File: src/rtl/spi_frame_ctrl_pkg.sv
// Shared constants and types for the SPI frame command sequencer.
`ifndef SPI_WIDHT
`define SPI_WIDHT 16
`endif

package spi_frame_ctrl_pkg;
  localparam int WIDTH     = `SPI_WIDHT;
  localparam int REG_IDX_W = 3;

  localparam logic [3:0] OP_NOP   = 4'h0;
  localparam logic [3:0] OP_WR    = 4'h1;
  localparam logic [3:0] OP_RD    = 4'h2;
  localparam logic [3:0] OP_FRAME = 4'h3;

  localparam logic [WIDTH-1:0] REPLY_NOT_READY = 16'hDEAD;
  localparam logic [WIDTH-1:0] REPLY_BAD_OP    = 16'hFFFF;

  typedef enum logic [2:0] {
    ST_IDLE,
    ST_CMD,
    ST_FETCH,
    ST_LOAD,
    ST_STREAM
  } state_t;

  function automatic logic [WIDTH-1:0] status_word(input logic ready, input logic [7:0] reg0);
    return {ready, 7'b0, reg0};
  endfunction
endpackage

File: src/rtl/spi_frame_ctrl_reg_bank.sv
// NREG x 8-bit configuration registers: one write port, indexed read, flat bus view.
module spi_reg_bank
  import spi_frame_ctrl_pkg::*;
#(
  parameter int NREG = 8
) (
  input  logic                 clk,
  input  logic                 rst,
  input  logic                 wr_en,
  input  logic [REG_IDX_W-1:0] idx,
  input  logic [7:0]           wr_data,
  output logic [7:0]           rd_data,
  output logic [7:0]           reg0,
  output logic [NREG*8-1:0]    bus
);
  logic [7:0] regs [NREG];

  // NOTE: this bank is a few flops rather than a RAM, so it takes the async reset and the bus comes up all-zero.
  always_ff @(posedge clk or posedge rst) begin
    if (rst) begin
      for (int k = 0; k < NREG; k++) regs[k] <= '0;
    end else if (wr_en) begin
      for (int k = 0; k < NREG; k++)
        if (idx == REG_IDX_W'(k)) regs[k] <= wr_data;
    end
  end

  // Indices beyond NREG read back as zero.
  always_comb begin
    rd_data = '0;
    for (int k = 0; k < NREG; k++)
      if (idx == REG_IDX_W'(k)) rd_data = regs[k];
  end

  assign reg0 = regs[0];

  for (genvar g = 0; g < NREG; g++) begin : g_bus
    assign bus[8*g +: 8] = regs[g];
  end
endmodule

File: src/rtl/spi_frame_ctrl.sv
// Command sequencer behind the SPI slave word interface: register access,
// frame streaming from pixel memory and the frame-ready/done handshake.
module spi_frame_ctrl
  import spi_frame_ctrl_pkg::*;
#(
  parameter int ADDR_W      = 15,
  parameter int FRAME_WORDS = 19200,
  parameter int NREG        = 8
) (
  input  logic              clkIN,
  input  logic              reset_spi,
  input  logic              nSSIN,
  input  logic              wordValidIN,
  input  logic [WIDTH-1:0]  rxWordIN,
  output logic [WIDTH-1:0]  txWordOUT,
  output logic              txLoadOUT,
  output logic [ADDR_W-1:0] memAddrOUT,
  output logic              memRdOUT,
  input  logic [WIDTH-1:0]  memDataIN,
  input  logic              frameReadyIN,
  output logic              frameDoneOUT,
  output logic [NREG*8-1:0] regBusOUT
);
  localparam logic [ADDR_W-1:0] LAST_ADDR = ADDR_W'(FRAME_WORDS - 1);

  state_t              state, state_d;
  logic [WIDTH-1:0]    tx_word_d;
  logic                tx_load_d, mem_rd_d, frame_done_d;
  logic [ADDR_W-1:0]   mem_addr_d;
  logic                ready;
  logic                wr_en;
  logic [3:0]          opcode;
  logic [REG_IDX_W-1:0] reg_idx;
  logic [7:0]          rd_data, reg0, reg0_after_wr;
  logic                unused_rx_bit;

  assign opcode        = rxWordIN[15:12];
  assign reg_idx       = rxWordIN[10:8];
  assign unused_rx_bit = rxWordIN[11];
  // A write to reg0 must already show in the status word loaded alongside it.
  assign reg0_after_wr = (reg_idx == '0) ? rxWordIN[7:0] : reg0;

  spi_reg_bank #(.NREG(NREG)) u_reg_bank (
    .clk     (clkIN),
    .rst     (reset_spi),
    .wr_en   (wr_en),
    .idx     (reg_idx),
    .wr_data (rxWordIN[7:0]),
    .rd_data (rd_data),
    .reg0    (reg0),
    .bus     (regBusOUT)
  );

  // NOTE: every signal written here gets a default first, so no path can leave one unassigned and infer a latch.
  always_comb begin
    state_d      = state;
    tx_word_d    = txWordOUT;
    tx_load_d    = 1'b0;
    mem_addr_d   = memAddrOUT;
    mem_rd_d     = 1'b0;
    frame_done_d = 1'b0;
    wr_en        = 1'b0;
    if (nSSIN) begin
      state_d = ST_IDLE;
    end else begin
      unique case (state)
        ST_IDLE: begin
          state_d   = ST_CMD;
          tx_word_d = status_word(ready, reg0);
          tx_load_d = 1'b1;
        end
        ST_CMD: if (wordValidIN) begin
          tx_load_d = 1'b1;
          case (opcode)
            OP_NOP: tx_word_d = status_word(ready, reg0);
            OP_WR: begin
              wr_en     = 1'b1;
              tx_word_d = status_word(ready, reg0_after_wr);
            end
            OP_RD: tx_word_d = {8'h00, rd_data};
            OP_FRAME: begin
              if (ready) begin
                tx_load_d  = 1'b0;
                mem_addr_d = '0;
                mem_rd_d   = 1'b1;
                state_d    = ST_FETCH;
              end else begin
                tx_word_d = REPLY_NOT_READY;
              end
            end
            default: tx_word_d = REPLY_BAD_OP;
          endcase
        end
        ST_FETCH: state_d = ST_LOAD;
        ST_LOAD: begin
          tx_word_d = memDataIN;
          tx_load_d = 1'b1;
          state_d   = ST_STREAM;
        end
        ST_STREAM: if (wordValidIN) begin
          if (memAddrOUT == LAST_ADDR) begin
            frame_done_d = 1'b1;
            tx_word_d    = status_word(ready, reg0);
            tx_load_d    = 1'b1;
            state_d      = ST_CMD;
          end else begin
            mem_addr_d = memAddrOUT + 1'b1;
            mem_rd_d   = 1'b1;
            state_d    = ST_FETCH;
          end
        end
        default: state_d = ST_IDLE;
      endcase
    end
  end

  // NOTE: sequential state uses non-blocking assignments so every register samples the pre-edge values.
  always_ff @(posedge clkIN or posedge reset_spi) begin
    if (reset_spi) begin
      state <= ST_IDLE;
    end else begin
      state <= state_d;
    end
  end

  // The capture path's new-frame pulse beats a same-cycle frame-done clear.
  always_ff @(posedge clkIN or posedge reset_spi) begin
    if (reset_spi) begin
      txWordOUT    <= '0;
      txLoadOUT    <= 1'b0;
      memAddrOUT   <= '0;
      memRdOUT     <= 1'b0;
      frameDoneOUT <= 1'b0;
      ready        <= 1'b0;
    end else begin
      txWordOUT    <= tx_word_d;
      txLoadOUT    <= tx_load_d;
      memAddrOUT   <= mem_addr_d;
      memRdOUT     <= mem_rd_d;
      frameDoneOUT <= frame_done_d;
      ready        <= frameReadyIN | (ready & ~frameDoneOUT);
    end
  end
endmodule

File: config.mk
export PLATFORM = ihp-sg13g2
export DESIGN_NAME = spi_frame_ctrl
export DESIGN_NICKNAME = d
export VERILOG_FILES = /design/src/rtl/spi_frame_ctrl_pkg.sv /design/src/rtl/spi_frame_ctrl_reg_bank.sv /design/src/rtl/spi_frame_ctrl.sv
export SDC_FILE = /design/constraint.sdc
export NUM_CORES = 1
export LEC_CHECK = 0
export BUFFER_PORTS_ARGS = -buffer_cell sg13g2_buf_4
export CAP_MARGIN = 5
export CORE_MARGIN = 22
export CORE_UTILIZATION = 35
export CTS_BUF_LIST = sg13g2_buf_4
export DETAILED_ROUTE_END_ITERATION = 8
export PLACE_DENSITY = 0.6
export SLEW_MARGIN = 20
export SYNTH_ARGS = -nofsm -noshare
export SYNTH_HDL_FRONTEND = slang
export SYNTH_SLANG_ARGS = --single-unit
export TNS_END_PERCENT = 30
File: constraint.sdc
create_clock -name clkIN -period 2.7 [get_ports clkIN]
set_input_delay 0.27 -clock clkIN [delete_from_list [all_inputs] [get_ports clkIN]]
set_output_delay 0.27 -clock clkIN [all_outputs]
set_load 0.01 [all_outputs]
---- Yosys cells after proc, flatten, opt, wreduce, memory -nomap -nowiden ----
Index checks and enable logic that the tools add are counted.
word-level totals
  flip-flop bits (word level) ............. 102
  input port bits ......................... 37
  output and inout bits ................... 98
  logic and storage cells ................. 110
operators by class
  add/sub/neg operators ................... 1
  equal/unequal tests ..................... 26
  multiplexer cells ....................... 48
  bitwise operators ....................... 4
  reductions and logical operators ........ 16
operators with widths
  kind                                                 count
  one-hot mux 16 bit (4 select lines)                  2
  two-way mux 15 bit                                   5
  two-way mux 8 bit                                    9
  two-way mux 16 bit                                   4
  one-hot mux 15 bit (2 select lines)                  1
  two-way mux 1 bit                                    18
  adder 15 x 1 -> 15 bit, second input constant        1
  equality test 15 bit, second input constant          1
  equality test 3 bit, second input constant           5
  two-way mux 3 bit                                    5
  inequality test 3 bit, second input constant         5
  one-hot mux 3 bit (5 select lines)                   1
  AND reduction 2 bit                                  7
  equality test 3 x 2 -> 1 bit, second input constant  4
  inequality test 2 bit, second input constant         6
  equality test 4 x 2 -> 1 bit, second input constant  2
  AND reduction 7 bit                                  1
  equality test 3 x 1 -> 1 bit, second input constant  2
  logical NOT 3 bit                                    2
  AND reduction 6 bit                                  1
  equality test 4 x 1 -> 1 bit, second input constant  1
  logical NOT 4 bit                                    1
  AND reduction 4 bit                                  1
  nonzero test 4 bit                                   1
  8 further kinds                                      9

---- Longest topological paths before layout ----
  depth after elaboration ................. 12
  depth in mapped cells ................... 10
  depth with buffers taken out ............ 6

---- By module ----
From an unflattened synthesis, not the netlist that was laid out.
second synthesis, totals
  cell total of the unflattened synthesis .. 464
  area, all modules ....................... 9712.1 um^2
modules (own cells, without submodules)
  module          instances  cells an instance  area each (um^2)  seq. area each (um^2)
  spi_reg_bank    1          210                5595.4            3135.3
  spi_frame_ctrl  1          254                4116.8            1861.6

---- Worst setup path after synthesis ----
Ideal clock, no wire load.
  path type ............................... reg-to-reg
  start ................................... register memAddrOUT[0]
  end ..................................... register memAddrOUT[1]
  setup time .............................. 128 ps
  arrival ................................. 1183 ps
  required time ........................... 2572 ps
  path slack .............................. 1389 ps
  stages on the path, launching flop included .. 11
  path buffers ............................ 4
  period minus slack after synthesis ...... 1311 ps
  path through ............................ dfrbpq_1 > buf_8 > nand4_1 > or2_1 > buf_4 > o21ai_1 > a21o_1 > buf_8 > buf_8 > o21ai_1 > o21ai_1
on the way
  longest elaborated chain between the ends .. 4
  elaborated cells on any way between the ends .. 7
  classes of those cells .................. 1 x add/sub; 2 x eq/ne; 3 x mux; 1 x reduce/logical
RTL lines
  what                                 RTL line               RTL
  start: declaration                   spi_frame_ctrl.sv:17   output logic [ADDR_W-1:0] memAddrOUT,
  start signal: assignment             spi_frame_ctrl.sv:138  memAddrOUT <= mem_addr_d;
  adder 15 x 1 -> 15 bit               spi_frame_ctrl.sv:107  mem_addr_d = memAddrOUT + 1'b1;
  two-way mux 15 bit                   spi_frame_ctrl.sv:101  if (memAddrOUT == LAST_ADDR) begin
  two-way mux 15 bit                   spi_frame_ctrl.sv:100  ST_STREAM: if (wordValidIN) begin
  one-hot mux 15 bit (2 select lines)  spi_frame_ctrl.sv:66   unique case (state)
Parallel ways exist; a longest one is shown, timed or not. The select of a mux whose other input is x is not followed.
A chain may end at the register's enable or synchronous reset.

---- Final worst setup path ----
  start ................................... register state[0]
  end ..................................... register u_reg_bank.regs (netlist bit u_reg_bank.bus[17])
on the way
  longest elaborated chain between the ends .. 4
RTL lines
  what                            RTL line                       RTL
  start: declaration              spi_frame_ctrl.sv:26           state_t state, state_d;
  start signal: assignment        spi_frame_ctrl.sv:122          state <= state_d;
  equality test 3 x 1 -> 1 bit    spi_frame_ctrl.sv:66
  two-way mux 1 bit               spi_frame_ctrl.sv:66
  two-way mux 1 bit               spi_frame_ctrl.sv:63           if (nSSIN) begin
  AND reduction 2 bit (no line)   -
  end signal: indexed assignment  spi_frame_ctrl_reg_bank.sv:24  if (idx == REG_IDX_W'(k)) regs[k] <= wr_data;
  end: declaration                spi_frame_ctrl_reg_bank.sv:16  logic [7:0] regs [NREG];
No other way between the ends.

==> results.toml <==
[timing]
max_slew_margin_pct = 80.0
finalHoldViolCount = 0
drv_fanout = 1
period_share_pct = 68.3
tns_ns = 0
report.final.slew_viol_count = 0
rsz0062_at_grt = "no"
setup_viol = 0
fmax_ghz = 0.542
layout_min_cycle_time_ns = 1.85
fin_skew_ns = 0.0100
worstMarginPinSlew_ns = 0.502

[synthesis]
syn_avg_cell_area_sq_um = 18.4
synth_most_common_cell = "dfrbpq_1"
syn_inst = 536
ys_ff_latch = 102
syn_nets = 573
synth-main-ff-cell = "dfrbpq_1"
synth_area_leaders = "dfrbpq_1, mux2_1, o21ai_1"
synth.yosys.seq_area_share_pct = 50.8
yosys-top-cells-count = "dfrbpq_1, mux2_1, o21ai_1, a21oi_1, nor2_1"
yosysWarnings = 1
syn_area_sq_um = 9840
yosysUniqueCellTypes = 32
yosysTopAreaCellShare_pct = 50.8
yosysTopAreaCell = "dfrbpq_1"

[power]
p_seq_share_pct = 68.2
comb_power_share_pct = 14.4
netSwitchingFraction_pct = 19.1
leakagePower_nw = 1070
intPower_mw = 2.67
p_per_area_nw_per_um2 = 277
power_frac_clock_pct = 17.4
vdd_drop_max_v = 0.00480
p_switching_mw = 0.632

[finish]
postLayoutCellArea_sq_um = 11900
areaGrowthSynthToFinish_pct = 21.4
finalNetCount = 732
layout-drive-gt1-share_pct = 22.3
antennaDiodeCount = 0

[clock_network]
cts-buffers-inserted = 17
cts.sinks = 102
cts_resized = 0
root_buffer = "buf_4"
cts_hold_buf = 0
cts_tree = "built"
ctsLongestPathBuffers = 2
htreeDepth = 4
clock_latency_ns = 0.31
postCtsSetupBuffers = 0
clk_pin_slew_ns = 0.06

[floorplan]
rows = 44
taps = 0
core_sq_um = 27900
die_width_microns = 212
die-area_sq_um = 44800
die_h_microns = 212
io_pins = 135
start_util_pct = 35.3

[setup_path]
crit_type = "flip-flop to flip-flop"
crit_path_start_kind = "flip-flop"
critPathCaptureType = "flip-flop"
cp_max_fo = 7
critPathArrivalTime_ns = 2.03
r2r_cells = 7
crit_required_ns = 2.89

[global_routing]
grt_usage_pct = 7.32
first_global_vias = 4717
grt_pass1_wl_mm = 35.9
antenna_found_initial = 0
overflow = 0
grt_max_degree = 17

[route]
viasPerCell = 6.42
metal2_length_mm = 12.8
wl_metal4_microns = 733
vias = 4516
first_pass_iters = 5
maxUsedRoutingLayer = "Metal5"
drt-initial-drc-count = 199
wl_mm = 24.3
wl_per_cell_microns = 34.5
drc_errors = 0
drtAntennaViolNets = 0
wl_metal3_mm = 10.7

[place]
dpl.hpwl_mm = 19.6
place_area_sq_um = 11600
io_buffers = 133
gp_congestion = 0.547

[outcome]
violations = "fanout limit"
status = "finished, violations left"

[min_path]
min_path_type = "input pin to flip-flop"
hold_depth = 2

[flow_run]
max-cap-violations = 0
==> cell type report <==
cell class / count / area (sq um)
clock buffers: 17 / 247
clock inverters: 10 / 54.4
fillers: 1682 / 15900
inverters: 16 / 87.1
multi-input cells: 366 / 4190
flip-flops and latches: 102 / 5000
repair buffers: 192 / 2360
==> through the flow <==
stage,instances,hold WS (ns),util (%),setup WS (ns),total power [mW]
after floorplan,536,0.287,-,0.467,2.53
after global placement,676,0.278,41.8,0.872,2.76
after global routing,703,0.0605,42.9,0.644,3.44
after detailed placement,676,0.280,41.8,0.849,2.77
after CTS,703,0.0885,42.9,0.873,3.34
final,703,0.112,42.9,0.855,3.31
==> worst max-delay path, stage by stage, from the launching register on <==
cell and delay, ns:
dfrbpq_1 0.27, nor2b_2 0.21, nand2b_2 0.13, nor4_2 0.23
nand2b_1 0.15, nor2_1 0.28, buf_1 0.26, mux2_1 0.20
==> power by group through the flow <==
stage / combinational (mW) / clock [mW] / sequential, mW
final: 0.476 / 0.576 / 2.25
after global routing: 0.524 / 0.651 / 2.26
after detailed placement: 0.483 / 0 / 2.29
after floorplan: 0.234 / 0 / 2.30
after CTS: 0.485 / 0.599 / 2.26
after global placement: 0.477 / 0 / 2.28
==> layout by cell type (no fill, tap or decap), drive strengths merged <==
| cell type | count |
|---|---|
| nand4 | 5 |
| and3 | 2 |
| xor2 | 1 |
| nand3b | 4 |
| nor2b | 23 |
| nor3 | 13 |
| nor4 | 5 |
| mux4 | 3 |
| a22oi | 16 |
| and2 | 9 |
| or2 | 7 |
| nand2 | 27 |
| a21oi | 40 |
| nand3 | 14 |
| or3 | 1 |
| nand2b | 16 |
| buf | 209 |
| nor2 | 32 |
| a21o | 8 |
| dfrbpq | 102 |
| inv | 26 |
| a221oi | 9 |
| mux2 | 77 |
| o21ai | 54 |
==> metal layers <==
metal | global-route usage (%) | vias to the layer above
Metal4 | 0.0598 | 2
Metal3 | 11.6 | 85
Metal1 | - | 2289
Metal2 | 18.4 | 2140
Metal5 | 0 | -
==> kinds of logic (layout without fill, tap and decap cells) <==
kind of cell	count (synthesis)	count (layout)	synth area share, %
AND/OR/NAND/NOR	158	158	14.3
AO/OA/AOI/OAI	127	127	12.8
flip-flops	102	102	50.8
multiplexers	80	80	15.4
buffers and inverters	68	235	6.57
XOR/XNOR	1	1	0.148
==> state kept, by name, summed over array words and instances, names as in the netlist <==
register and count:
frameDoneOUT 1, state 3, txWordOUT 16, memAddrOUT 15, u_reg_bank.bus 56, memRdOUT 1
txLoadOUT 1, u_reg_bank.reg0 8, ready 1
==> path summary, 6_finish.rpt <==
kind	slack [ns]	startpoint	end
hold reg to reg	0.29	txWordOUT[15]	txWordOUT[15]
setup / recovery	0.85	state[0]	u_reg_bank.bus[17]
min in group asynchronous	0.31	reset_spi	memAddrOUT[9]
max in group asynchronous	1.73	reset_spi	u_reg_bank.bus[23]
setup reg to reg	0.85	state[0]	u_reg_bank.bus[17]
hold / removal	0.11	nSSIN	state[2]
(Power assumes the default switching activity.)
